`src/rtl/dt_pipe_eval_if.sv`:
```
// Handshake and configuration bundle for dt_pipe_eval.
//   in_valid/in_ready/inp        : sample input side
//   out_valid/out_ready/outp/
//   out_leaf                     : classification result side
//   cfg_we/cfg_sel/cfg_addr/
//   cfg_data                     : node/leaf table write port
// master = producer/consumer/configurator side, slave = classifier side.
interface dt_pipe_eval_if #(
  parameter int IN_W  = 6,
  parameter int OUT_W = 6,
  parameter int DEPTH = 4
);
  localparam int FW = (IN_W > 1) ? $clog2(IN_W) : 1;
  localparam int CW = ((FW + 1) > OUT_W) ? (FW + 1) : OUT_W;

  logic             in_valid;
  logic             in_ready;
  logic [IN_W-1:0]  inp;
  logic             out_valid;
  logic             out_ready;
  logic [OUT_W-1:0] outp;
  logic [DEPTH-1:0] out_leaf;
  logic             cfg_we;
  logic             cfg_sel;
  logic [DEPTH-1:0] cfg_addr;
  logic [CW-1:0]    cfg_data;

  modport master (
    output in_valid, inp, out_ready, cfg_we, cfg_sel, cfg_addr, cfg_data,
    input  in_ready, out_valid, outp, out_leaf
  );

  modport slave (
    input  in_valid, inp, out_ready, cfg_we, cfg_sel, cfg_addr, cfg_data,
    output in_ready, out_valid, outp, out_leaf
  );
endinterface

```
`src/rtl/dt_pipe_eval.sv`:
```
// Pipelined, run-time-programmable binary decision-tree classifier.
// One pipeline stage per tree level; the last stage also registers the
// leaf code. Node entries are {pol, feat}: direction = inp[feat] ^ pol
// (feature bits at or above IN_W read as 0). Node table is heap-ordered.
// Ports:
//   clk   : clock
//   rst_n : asynchronous active-low reset
//   bus   : dt_pipe_eval_if.slave (sample in, result out, table config)
module dt_pipe_eval #(
  parameter int IN_W  = 6,
  parameter int OUT_W = 6,
  parameter int DEPTH = 4
) (
  input  logic           clk,
  input  logic           rst_n,
  dt_pipe_eval_if.slave  bus
);
  localparam int FW = (IN_W > 1) ? $clog2(IN_W) : 1;
  localparam int NN = (1 << DEPTH) - 1;
  localparam int NL = 1 << DEPTH;
  localparam int FP = 1 << FW;

  // Tables
  logic [FW:0]      node_q [NN];
  logic [OUT_W-1:0] leaf_q [NL];

  always_ff @(posedge clk or negedge rst_n) begin
    if (!rst_n) begin
      for (int unsigned i = 0; i < NN; i++) node_q[i] <= '0;
      for (int unsigned i = 0; i < NL; i++) leaf_q[i] <= '0;
    end else if (bus.cfg_we) begin
      if (bus.cfg_sel) begin
        leaf_q[bus.cfg_addr] <= bus.cfg_data[OUT_W-1:0];
      end else if (int'(bus.cfg_addr) < NN) begin
        node_q[bus.cfg_addr] <= bus.cfg_data[FW:0];
      end
    end
  end

  // Pipeline state: stage k holds the path after evaluating levels 0..k
  logic [DEPTH-1:0]            vld_q;
  logic [DEPTH-1:0][DEPTH-1:0] p_q;
  logic [OUT_W-1:0]            outp_q;

  logic [DEPTH-1:0]            rdy;
  logic [DEPTH-1:0]            src_vld;
  logic [DEPTH-1:0]            dir;
  logic [DEPTH-1:0][DEPTH-1:0] src_p;
  logic [DEPTH-1:0][DEPTH-1:0] nxt_p;
  logic [DEPTH-1:0][DEPTH-1:0] node_addr;
  logic [DEPTH-1:0][FW:0]      node_ent;
  logic [DEPTH-1:0][FP-1:0]    fvec;
  logic [DEPTH-1:0][IN_W-1:0]  src_samp;

  // The last stage never needs the sample, so only DEPTH-1 copies are kept.
  assign src_samp[0] = bus.inp;

  if (DEPTH > 1) begin : g_samp
    logic [DEPTH-2:0][IN_W-1:0] samp_q;

    always_ff @(posedge clk or negedge rst_n) begin
      if (!rst_n) begin
        samp_q <= '0;
      end else begin
        for (int unsigned k = 0; k < DEPTH - 1; k++) begin
          if (rdy[k] && src_vld[k]) samp_q[k] <= src_samp[k];
        end
      end
    end

    for (genvar g = 1; g < DEPTH; g++) begin : g_src
      assign src_samp[g] = samp_q[g-1];
    end
  end

  // ready_k = !valid_k || ready_{k+1} unrolled: stage k is ready unless it
  // and every stage after it are full while the sink is stalled.
  always_comb begin
    rdy = '0;
    for (int unsigned k = 0; k < DEPTH; k++) begin
      rdy[k] = bus.out_ready || ((vld_q | DEPTH'((1 << k) - 1)) != '1);
    end
  end

  always_comb begin
    src_vld   = '0;
    src_p     = '0;
    nxt_p     = '0;
    dir       = '0;
    node_addr = '0;
    node_ent  = '0;
    fvec      = '0;
    src_vld[0] = bus.in_valid;
    for (int unsigned k = 1; k < DEPTH; k++) begin
      src_vld[k] = vld_q[k-1];
      src_p[k]   = p_q[k-1];
    end
    for (int unsigned k = 0; k < DEPTH; k++) begin
      node_addr[k] = DEPTH'((1 << k) - 1) + src_p[k];
      node_ent[k]  = node_q[node_addr[k]];
      // Zero-padding to a power of two makes out-of-range features read 0.
      fvec[k]      = FP'(src_samp[k]);
      dir[k]       = fvec[k][node_ent[k][FW-1:0]] ^ node_ent[k][FW];
      nxt_p[k]     = (src_p[k] << 1) | DEPTH'(dir[k]);
    end
  end

  always_ff @(posedge clk or negedge rst_n) begin
    if (!rst_n) begin
      vld_q  <= '0;
      p_q    <= '0;
      outp_q <= '0;
    end else begin
      for (int unsigned k = 0; k < DEPTH; k++) begin
        if (rdy[k]) begin
          vld_q[k] <= src_vld[k];
          if (src_vld[k]) p_q[k] <= nxt_p[k];
        end
      end
      if (rdy[DEPTH-1] && src_vld[DEPTH-1]) begin
        outp_q <= leaf_q[nxt_p[DEPTH-1]];
      end
    end
  end

  assign bus.in_ready  = rdy[0];
  assign bus.out_valid = vld_q[DEPTH-1];
  assign bus.out_leaf  = p_q[DEPTH-1];
  assign bus.outp      = outp_q;
endmodule
```
`src/flat_wrapper.sv`:
```
// flat-port wrapper written by rule: the top's interface ports become plain ports
module dt_pipe_eval_flat 
#(
  parameter int IN_W  = 6,
  parameter int OUT_W = 6,
  parameter int DEPTH = 4
)
  (clk, rst_n, bus_in_valid, bus_inp, bus_out_ready, bus_cfg_we, bus_cfg_sel, bus_cfg_addr, bus_cfg_data, bus_in_ready, bus_out_valid, bus_outp, bus_out_leaf);
  dt_pipe_eval_if #(.IN_W(IN_W), .OUT_W(OUT_W), .DEPTH(DEPTH)) bus_i ();
  input  logic clk;
  input  logic rst_n;
  input wire logic [$bits(bus_i.in_valid)-1:0] bus_in_valid;
  input wire logic [$bits(bus_i.inp)-1:0] bus_inp;
  input wire logic [$bits(bus_i.out_ready)-1:0] bus_out_ready;
  input wire logic [$bits(bus_i.cfg_we)-1:0] bus_cfg_we;
  input wire logic [$bits(bus_i.cfg_sel)-1:0] bus_cfg_sel;
  input wire logic [$bits(bus_i.cfg_addr)-1:0] bus_cfg_addr;
  input wire logic [$bits(bus_i.cfg_data)-1:0] bus_cfg_data;
  output wire logic [$bits(bus_i.in_ready)-1:0] bus_in_ready;
  output wire logic [$bits(bus_i.out_valid)-1:0] bus_out_valid;
  output wire logic [$bits(bus_i.outp)-1:0] bus_outp;
  output wire logic [$bits(bus_i.out_leaf)-1:0] bus_out_leaf;
  assign bus_i.in_valid = bus_in_valid;
  assign bus_i.inp = bus_inp;
  assign bus_i.out_ready = bus_out_ready;
  assign bus_i.cfg_we = bus_cfg_we;
  assign bus_i.cfg_sel = bus_cfg_sel;
  assign bus_i.cfg_addr = bus_cfg_addr;
  assign bus_i.cfg_data = bus_cfg_data;
  assign bus_in_ready = bus_i.in_ready;
  assign bus_out_valid = bus_i.out_valid;
  assign bus_outp = bus_i.outp;
  assign bus_out_leaf = bus_i.out_leaf;
  dt_pipe_eval #(.IN_W(IN_W), .OUT_W(OUT_W), .DEPTH(DEPTH)) u_core (.clk(clk), .rst_n(rst_n), .bus(bus_i));
endmodule
```
`config.mk`:
```
export PLATFORM = asap7
export DESIGN_NAME = dt_pipe_eval_flat
export DESIGN_NICKNAME = d
export VERILOG_FILES = /design/src/rtl/dt_pipe_eval_if.sv /design/src/rtl/dt_pipe_eval.sv /design/src/flat_wrapper.sv
export SDC_FILE = /design/constraint.sdc
export NUM_CORES = 1
export LEC_CHECK = 0
export ABC_CLOCK_PERIOD_IN_PS = 370
export BUFFER_PORTS_ARGS = -buffer_cell BUFx2_ASAP7_75t_R
export CAP_MARGIN = 30
export CELL_PAD_IN_SITES_DETAIL_PLACEMENT = 0
export CELL_PAD_IN_SITES_GLOBAL_PLACEMENT = 1
export CORE_MARGIN = 1
export CORE_UTILIZATION = 50
export CORNER = BC
export DETAILED_ROUTE_END_ITERATION = 16
export HOLD_SLACK_MARGIN = 3.0
export PLACE_DENSITY_LB_ADDON = 0.1
export SLEW_MARGIN = 25
export SYNTH_ARGS = -nofsm -noshare
export SYNTH_HDL_FRONTEND = slang
export SYNTH_SLANG_ARGS = --single-unit
```
`constraint.sdc`:
```
# times in ps, capacitances in fF
create_clock -name clk -period 370 [get_ports clk]
set_clock_uncertainty 15 [all_clocks]
set_input_delay 55.5 -clock clk [delete_from_list [all_inputs] [get_ports clk]]
set_output_delay 55.5 -clock clk [all_outputs]
set_load 2 [all_outputs]
```
==> results of run 1 <==
[registers in the layout (all words and copies together), names as in the netlist]
signal and cells:
u_core.node_q 56, u_core.bus.outp 6, u_core.bus.out_leaf 4, u_core.node_ent 4
u_core.p_q 6, u_core.leaf_q 96, u_core.vld_q 4, u_core.fvec 18
[final cells by class]
class / count / area (sq um) / area share, %
clock buffers: 20 / 3.69 / 2.12
clock inverters: 12 / 2.35 / 1.35
inverters: 62 / 2.74 / 1.57
multi-input cells: 701 / 72.4 / 41.6
flip-flops and latches: 194 / 73.5 / 42.2
well taps: 128 / 3.73 / 2.14
tie cells: 194 / 8.49 / 4.87
repair buffers: 84 / 7.19 / 4.13
[routing by layer]
metal	global-route usage [%]	wire, um	vias up	share of wire [%]
M1	-	-	3835	-
M2	28.5	1440	6174	42
M3	20.6	1640	631	48
M4	2.41	303	48	8.8
M5	1.97	59	0	1.7
M6	0	0	0	0
M7	0	0	-	0
[how the worst max path moves through the flow]
stage / endpoint / cells past startpoint / slack, ps
6_report: u_core.bus.outp[2] / 12 / 2
5_1_grt: u_core.bus.outp[0] / 12 / 0.7
4_1_cts: u_core.bus.outp[0] / 12 / 9
3_5_place_dp: u_core.bus.outp[0] / 12 / 13
3_3_place_gp: u_core.bus.outp[2] / 12 / 16
2_1_floorplan: u_core.bus.outp[0] / 13 / 37
[tightest hold or removal path, cell delays in order]
cell,delay [ps]
BUFx2,10
BUFx2,13
BUFx2,12
INVx1,5
NAND2x1,6
[power breakdown]
part / switching, mW / internal, mW
logic: 0.908 / 0.850
clock network: 0.334 / 0.304
registers: 0.168 / 0.987
[timing repair]
item | 4_1_cts | 5_1_grt
hold endpoints to repair | 57 | 0
hold buffers | 20 | 0
setup endpoints to repair | 0 | 3
resized for setup | 0 | 5
setup buffers | 0 | 6
[cell usage in the layout (no fill, tap or decap), types with 18 or more instances in the layout]
| master | count |
|---|---|
| BUFx3 | 21 |
| AND4x1 | 49 |
| AO211x2 | 21 |
| OA211x2 | 23 |
| NOR2x1 | 75 |
| AO21x1 | 93 |
| NAND2x1 | 145 |
| BUFx2 | 54 |
| DFFASRHQNx1 | 194 |
| TIEHIx1 | 194 |
| OA21x2 | 115 |
| AND2x2 | 41 |
| AOI211x1 | 21 |
| INVx1 | 60 |
| AND3x1 | 18 |
[through the flow]
stage               std cells  power (mW)  utilization (%)  hold WS (ps)  worst slack [ps]
CTS                      1388        3.50             57.2          6.96              8.59
floorplan                1236        2.63                -          23.1              36.9
global placement         1336        2.85             54.7          24.6              15.8
global route             1395        3.65             57.4          6.59             0.664
finish                   1395        3.55             57.4          8.93              1.67
detailed placement       1336        2.86             54.7          25.1              12.9
[kinds of logic (layout without fill, tap and decap cells)]
logic type,count (synthesis),count (layout),synth area share (%)
XOR/XNOR,5,5,0.517
flip-flops,194,194,47.4
AO/OA/AOI/OAI,313,313,23.6
AND/OR/NAND/NOR,382,383,22.4
buffers and inverters,148,178,6.00
other,1,194,0.0282
==> impl_metrics.env, run 1 <==
export IMPL_die_y_um=19.6
export IMPL_clk_pin_slew_worst_paths_ps=15
export IMPL_grt_pass1_vias=9168
export IMPL_syn_to_final_growth_pct=12.2
export IMPL_stdcell_area_sq_um=174
export IMPL_startpoint="u_core.p_q[9]"
export IMPL_drt_first_iter_violations=298
export IMPL_place_congestion=0.615
export IMPL_period_share_pct=99.5
export IMPL_worst_hold_path_endpoint="u_core.vld_q[0]"
export IMPL_worstPathArrival_ps=415
export IMPL_r2r_end="u_core.bus.outp[2]"
export IMPL_clk_path_buf_depth=2
export IMPL_synth_top_cell_by_area="DFFASRHQNx1"
export IMPL_yosysSeqAreaShare_pct=47.4
export IMPL_cp_max_fo=44
export IMPL_path_class="flip-flop to flip-flop"
export IMPL_wl_per_cell_um=2.47
export IMPL_vias=10700
export IMPL_worst_path_max_delay_cell="DFFASRHQNx1"
export IMPL_cts_made_buffers=17
export IMPL_fp_dieArea_sq_um=385
export IMPL_min_path_type="input pin to flip-flop"
export IMPL_ys_seq_elements=194
export IMPL_netlist_instances=1043
export IMPL_critPathLaunchType="flip-flop"
export IMPL_ir_worst_vdd_uv=5750
export IMPL_synth_warnings=1
export IMPL_diodes=0
export IMPL_post_route_min_period_ps=368
export IMPL_avgSynthCellArea_sq_um=0.149
export IMPL_ys_async_sr_fraction_pct=100
export IMPL_wirelength_mm=3.44
export IMPL_timing_setup_tns_ps=0
export IMPL_drive_gt1_share_pct=27.2
export IMPL_ant_nets=0
export IMPL_num_io_pins=34
export IMPL_ys_top_cells_by_count="194 x DFFASRHQNx1, 145 x NAND2x1, 115 x OA21x2"
export IMPL_fp_coreArea_sq_um=303
export IMPL_status="complete, no violations"
export IMPL_initial_core_util_pct=51.2
export IMPL_drc_errors=0
export IMPL_r2r_cells=12
export IMPL_crit_required_ps=416
export IMPL_fmax_ghz=2.71
export IMPL_yosysUniqueCellTypes=36
export IMPL_slew_headroom_pct=65.0
export IMPL_n_fill_cell=1618
export IMPL_crit_buf_inv=2
export IMPL_cts_tree="built"
export IMPL_syn_area_sq_um=155
export IMPL_critPathCaptureType="flip-flop"
export IMPL_r2r_slack_ps=2
export IMPL_die_x_um=19.6
export IMPL_synth_ff_type="DFFASRHQNx1"
export IMPL_root_buffer="BUFx4"
export IMPL_critPathTopFamily="simple AND/OR/NAND/NOR gates"
export IMPL_grt_pass1_wl_mm=5.23
export IMPL_vias_per_cell=7.66
export IMPL_layout_nets=1276
export IMPL_synth_top_cell_area_share_pct=47.4
export IMPL_num_rows=64
export IMPL_grt_overflow=0
export IMPL_maxCapViolations=0
export IMPL_dpl_cell_area_sq_um=166
export IMPL_synth_most_common_cell="DFFASRHQNx1"
export IMPL_crit_chain="BUFx6f, AND2x2, AO21x2, AOI211x1, OR3x1, AO32x2, NAND3x1, BUFx6f, AND4x1, AOI211x1, OR5x1, AO21x1"
export IMPL_drv_slew=0
export IMPL_whs_path_depth=5
export IMPL_p_leak_nw=85.3
export IMPL_critPathMaxStageDelay_ps=56
export IMPL_finalSetupViolations=0
export IMPL_clk_insertion_delay_late_ps=67
export IMPL_hold_violations=0
export IMPL_grt_max_degree=48
export IMPL_rr_startpoint="u_core.p_q[9]"
export IMPL_drt_pass1_iterations=5
export IMPL_powerDensity_mw_per_mm2=20400
export IMPL_grt_total_usage_pct=10.9
export IMPL_clock_sinks=194
export IMPL_hp_start="bus_in_valid"
export IMPL_h_tree_depth=4
export IMPL_worstMarginPinSlew_ps=112
export IMPL_netlist_top_cells_area="DFFASRHQNx1 47%, NAND2x1 8.2%, OA21x2 7.6%"
export IMPL_port_buffers=33
export IMPL_rsz0062_at_grt="no"
export IMPL_hpwl_mm=2.35
Note: power is estimated with default switching activity, not from simulation.
==> run 2, diff against run 1 <==
CORE_MARGIN = 1.2   (was 1)
CORE_UTILIZATION = 40   (was 50)
REMOVE_ABC_BUFFERS = 1   (was not set)
==> impl_metrics.env, run 2 (synthesis gave the netlist of run 1 again) <==
export IMPL_dpl_cell_area_sq_um=167
export IMPL_hold_violations=0
export IMPL_finalSetupViolations=0
export IMPL_wl_m2_mm=1.52
export IMPL_worstPathArrival_ps=407
export IMPL_initial_core_util_pct=40.7
export IMPL_startpoint="u_core.p_q[9]"
export IMPL_ir_worst_vdd_uv=6940
export IMPL_clk_pin_slew_worst_paths_ps=14
export IMPL_p_leak_nw=85.2
export IMPL_registers_top_by_ff_count="u_core.leaf_q"
export IMPL_busiest_layer="M2"
export IMPL_clock_sinks=194
export IMPL_internal_power_mw=2.11
export IMPL_syn_to_final_growth_pct=12.1
export IMPL_layout_nets=1275
export IMPL_grt_util_m3_pct=19.1
export IMPL_grt_use_m2_pct=21.7
export IMPL_hpwl_mm=2.46
export IMPL_n_fill_cell=2000
export IMPL_cts_tree="built"
export IMPL_pwr_share_clk_pct=17.9
export IMPL_r2r_cells=12
export IMPL_num_io_pins=34
export IMPL_period_share_pct=97.4
export IMPL_fp_coreArea_sq_um=381
export IMPL_worstMarginPinSlew_ps=135
export IMPL_cp_max_fo=22
export IMPL_worst_path_max_delay_cell="DFFASRHQNx1"
export IMPL_drv_slew=0
export IMPL_largest_reg_flops=96
export IMPL_root_buffer="BUFx4"
export IMPL_num_rows=72
export IMPL_final_cell_mix="194 x DFFASRHQNx1, 194 x TIEHIx1, 145 x NAND2x1, 115 x OA21x2, 93 x AO21x1"
export IMPL_m4_usage_pct=2.01
export IMPL_post_route_min_period_ps=360
export IMPL_drive_gt1_share_pct=27.0
export IMPL_die_y_um=22.1
export IMPL_r2r_slack_ps=10
export IMPL_grt_pass1_wl_mm=5.47
export IMPL_min_path_type="input pin to async pin"
export IMPL_r2r_end="u_core.bus.outp[0]"
export IMPL_stdcell_area_sq_um=174
export IMPL_die_x_um=22.1
export IMPL_maxCapViolations=0
export IMPL_crit_path_end="u_core.bus.outp[0]"
export IMPL_critPathLaunchType="flip-flop"
export IMPL_ant_nets=0
export IMPL_clk_insertion_delay_late_ps=69
export IMPL_crit_buf_inv=2
export IMPL_drc_errors=0
export IMPL_utilization_pct=45.6
export IMPL_cts_made_buffers=17
export IMPL_fmax_ghz=2.78
export IMPL_m3_length_mm=1.87
export IMPL_h_tree_depth=4
export IMPL_clk_path_buf_depth=2
export IMPL_grt_max_degree=60
export IMPL_vias=10400
export IMPL_critPathCaptureType="flip-flop"
export IMPL_port_buffers=33
export IMPL_crit_chain="BUFx6f, AND2x2, AO21x2, AOI211x1, OR3x1, AO32x2, OR3x2, BUFx6f, AO32x1, OA211x2, AO32x1, AO21x1"
export IMPL_wl_per_cell_um=2.58
export IMPL_wl_m4_um=173
export IMPL_cp_depth=12
export IMPL_powerDensity_mw_per_mm2=20200
export IMPL_critPathMaxStageDelay_ps=53
export IMPL_grt_total_usage_pct=9.26
export IMPL_status="complete, no violations"
export IMPL_rsz0062_at_grt="no"
export IMPL_crit_required_ps=417
export IMPL_fp_dieArea_sq_um=488
export IMPL_p_sw_share_pct=39.7
export IMPL_drt_pass1_iterations=4
export IMPL_drt_first_iter_violations=254
export IMPL_rr_startpoint="u_core.p_q[9]"
export IMPL_wirelength_mm=3.63
export IMPL_place_congestion=0.557
export IMPL_diodes=0
export IMPL_slew_headroom_pct=57.9
export IMPL_power_net_switching_mw=1.39
export IMPL_grt_pass1_vias=9179
export IMPL_vias_per_cell=7.38
export IMPL_path_class="flip-flop to flip-flop"
export IMPL_power_frac_comb_pct=49.4
export IMPL_critPathTopFamily="compound AO/OA/AOI/OAI gates"
export IMPL_p_seq_share_pct=32.8
export IMPL_grt_overflow=0
==> run 2: changes by cell type in the layout (fill, tap and decap cells not counted), sizes merged <==
cell / before / now
BUF: 104 / 102
OR3: 18 / 17
CKINVDC: 5 / 2
INV: 69 / 73
==> run 2: per-stage QoR <==
step	setup TNS, ps	power [mW]	hold slack (ps)	instances	setup slack [ps]
final	0	3.50	8.83	1409	9.76
after global routing	0	3.63	3.62	1409	1.35
after CTS	0	3.51	3.88	1405	13.5
after detailed placement	0	2.88	24.9	1353	18.0
after global placement	0	2.88	24.4	1353	20.2
after floorplan	-703	2.50	23.1	1150	-110
==> run 2: worst reg2reg max path, delay by kind of cell, from the launching register on <==
family | cells | stage delay (ps)
AND/OR/NAND/NOR | 3 | 85
flip-flops | 1 | 53
AO/OA/AOI/OAI | 7 | 156
buffers and inverters | 2 | 45
==> run 2: area by class of cell <==
| type | instances | area [sq um] | area share (%) |
|---|---|---|---|
| multi-input combinational | 700 | 72.3 | 41.5 |
| clock buffer | 18 | 3.60 | 2.07 |
| tap | 144 | 4.20 | 2.41 |
| inverter | 62 | 2.73 | 1.57 |
| timing repair buffer | 84 | 7.42 | 4.27 |
| clock inverter | 13 | 1.68 | 0.964 |
| tie | 194 | 8.49 | 4.88 |
| sequential | 194 | 73.5 | 42.3 |
==> run 2: timing repair <==
| action | 4_1_cts | 5_1_grt |
|---|---|---|
| hold buffers | 21 | 3 |
| resized for setup | 0 | 0 |
| endpoints found under the setup margin | 0 | 1 |
| setup buffers | 0 | 1 |
| endpoints found under the hold margin | 51 | 3 |
==> run 2: per-layer routing <==
metal | up-vias | part of all wire (%)
M1 | 3830 | -
M2 | 6157 | 42
M3 | 375 | 52
M4 | 41 | 4.8
M5 | 0 | 1.8
M6 | 0 | 0
M7 | - | 0
==> run 2: worst min path at each step <==
stage / start / endpoint / cells past startpoint
after floorplan: u_core.fvec[26] / u_core.fvec[26] / 1
after global placement: u_core.fvec[26] / u_core.fvec[26] / 1
after detailed placement: u_core.bus.out_leaf[3] / u_core.bus.out_leaf[3] / 1
after CTS: bus_cfg_data[5] / u_core.leaf_q[59] / 2
after global routing: bus_inp[2] / u_core.fvec[10] / 4
final: rst_n / u_core.leaf_q[61] / 3
==> run 2: power by group through the flow <==
stage          Clock (mW)  Sequential, mW  Combinational, mW
2_1_floorplan           0            1.17               1.32
3_3_place_gp            0            1.17               1.71
3_5_place_dp            0            1.17               1.72
4_1_cts             0.637            1.15               1.73
5_1_grt             0.663            1.16               1.81
6_report            0.627            1.15               1.73
==> run 3, diff against run 2 <==
ABC_CLOCK_PERIOD_IN_PS = 417   (was 370)
CORE_MARGIN = 1.5   (was 1.2)
clock period = 417 ps   (was 370 ps; I/O delays follow)
==> impl_metrics.env, run 3 (synthesis gave the netlist of run 1 again) <==
export IMPL_cts_tree="built"
export IMPL_place_congestion=0.565
export IMPL_setup_ws_ps=22.6
export IMPL_h_tree_depth=4
export IMPL_initial_core_util_pct=40.6
export IMPL_finalSetupViolations=0
export IMPL_clk_insertion_delay_late_ps=68
export IMPL_port_buffers=33
export IMPL_wl_m4_um=270
export IMPL_cp_depth=11
export IMPL_p_total_mw=3.11
export IMPL_dpl_cell_count=1344
export IMPL_die_y_um=22.7
export IMPL_rsz0062_at_grt="no"
export IMPL_grt_max_degree=63
export IMPL_p_leak_nw=83.9
export IMPL_hpwl_mm=2.43
export IMPL_critPathLaunchType="flip-flop"
export IMPL_critPathMaxStageDelay_ps=53
export IMPL_grt_pass1_wl_mm=5.42
export IMPL_grt_total_usage_pct=8.64
export IMPL_critPathTopFamily="compound AO/OA/AOI/OAI gates"
export IMPL_highest_layer="M5"
export IMPL_layout_nets=1258
export IMPL_fin_hold_ws_ps=8.38
export IMPL_n_fill_cell=1938
export IMPL_num_io_pins=34
export IMPL_root_buffer="BUFx4"
export IMPL_registers_top_by_ff_count="u_core.leaf_q"
export IMPL_multi_input_area_sq_um=72.3
export IMPL_critPathCaptureType="flip-flop"
export IMPL_maxCapViolations=0
export IMPL_die_x_um=22.7
export IMPL_syn_to_final_growth_pct=11.4
export IMPL_clock_sinks=194
export IMPL_wl_per_cell_um=2.59
export IMPL_clk_path_buf_depth=2
export IMPL_worst_path_max_delay_cell="DFFASRHQNx1"
export IMPL_drt_pass1_iterations=4
export IMPL_dp_slack_ps=28.4
export IMPL_fp_coreArea_sq_um=382
export IMPL_r2r_slack_ps=23
export IMPL_num_rows=72
export IMPL_vias_per_cell=7.54
export IMPL_crit_buf_inv=2
export IMPL_cp_max_fo=15
export IMPL_crit_chain="INVx1, AND3x1, AOI211x1, OR3x1, AO32x2, OA211x2, OR2x2, BUFx6f, AOI211x1, OA31x2, AO21x1"
export IMPL_utilization_pct=45.2
export IMPL_drive_gt1_share_pct=26.1
export IMPL_grt_overflow=0
export IMPL_seq_area_sq_um=73.5
export IMPL_m3_length_mm=1.67
export IMPL_worstMarginPinSlew_ps=140
export IMPL_cts_made_buffers=17
export IMPL_final_cell_mix="194 x DFFASRHQNx1, 194 x TIEHIx1, 145 x NAND2x1, 115 x OA21x2, 93 x AO21x1"
export IMPL_powerDensity_mw_per_mm2=18000
export IMPL_grt_pass1_vias=9026
export IMPL_crit_required_ps=455
export IMPL_drt_first_iter_violations=273
export IMPL_ant_nets=0
export IMPL_worstPathArrival_ps=432
export IMPL_fp_dieArea_sq_um=515
export IMPL_min_path_type="input pin to async pin"
export IMPL_r2r_cells=11
export IMPL_period_share_pct=94.6
export IMPL_status="complete, no violations"
export IMPL_wirelength_mm=3.60
export IMPL_diodes=0
export IMPL_drc_errors=0
export IMPL_path_class="flip-flop to flip-flop"
export IMPL_largest_reg_flops=96
export IMPL_post_route_min_period_ps=394
export IMPL_clk_pin_slew_worst_paths_ps=14
export IMPL_crit_top_cell="AOI211x1"
export IMPL_vias=10500
export IMPL_wl_m2_mm=1.62
export IMPL_fmax_ghz=2.54
export IMPL_slew_headroom_pct=56.4
export IMPL_hold_violations=0
export IMPL_stdcell_count=1393
export IMPL_ctsResizeCount=0
export IMPL_drv_slew=0
export IMPL_ir_worst_vdd_uv=5010
## run 3: area by class of cell
| cell class | count | area share [%] |
|---|---|---|
| multi-input combinational | 700 | 41.8 |
| tap | 144 | 2.43 |
| inverter | 62 | 1.58 |
| clock inverter | 10 | 0.953 |
| clock buffer | 22 | 2.56 |
| sequential | 194 | 42.5 |
| tie | 194 | 4.91 |
| timing repair buffer | 67 | 3.25 |
## run 3: worst paths after layout
kind                                 start                  to
min in group clk             bus_out_ready     u_core.vld_q[3]
min                                  rst_n   u_core.leaf_q[16]
max                          u_core.p_q[9]  u_core.bus.outp[2]
max in group asynchronous            rst_n     u_core.fvec[17]
min reg2reg                u_core.fvec[24]     u_core.fvec[24]
max reg2reg                  u_core.p_q[9]  u_core.bus.outp[2]
## run 3: timing repair
item	in CTS	in global routing
hold endpoints to repair	24	0
setup buffers	0	0
hold buffers	17	0
## run 3: per-layer routing
layer,vias to the layer above,GRT usage [%]
M1,3797,-
M2,6200,22.2
M3,456,15.7
M4,45,3.00
M5,0,1.72
M6,0,0
M7,-,0
## run 3: per-stage QoR
step                area, sq um  TNS (ps)
CTS                         173         0
global route                173         0
floorplan                   157      -374
global placement            166         0
detailed placement          166         0
finish                      173         0
## run 3: power by group
part | internal, mW | switching, mW | total, mW
logic | 0.703 | 0.773 | 1.48
registers | 0.877 | 0.157 | 1.03
clock network | 0.315 | 0.287 | 0.603
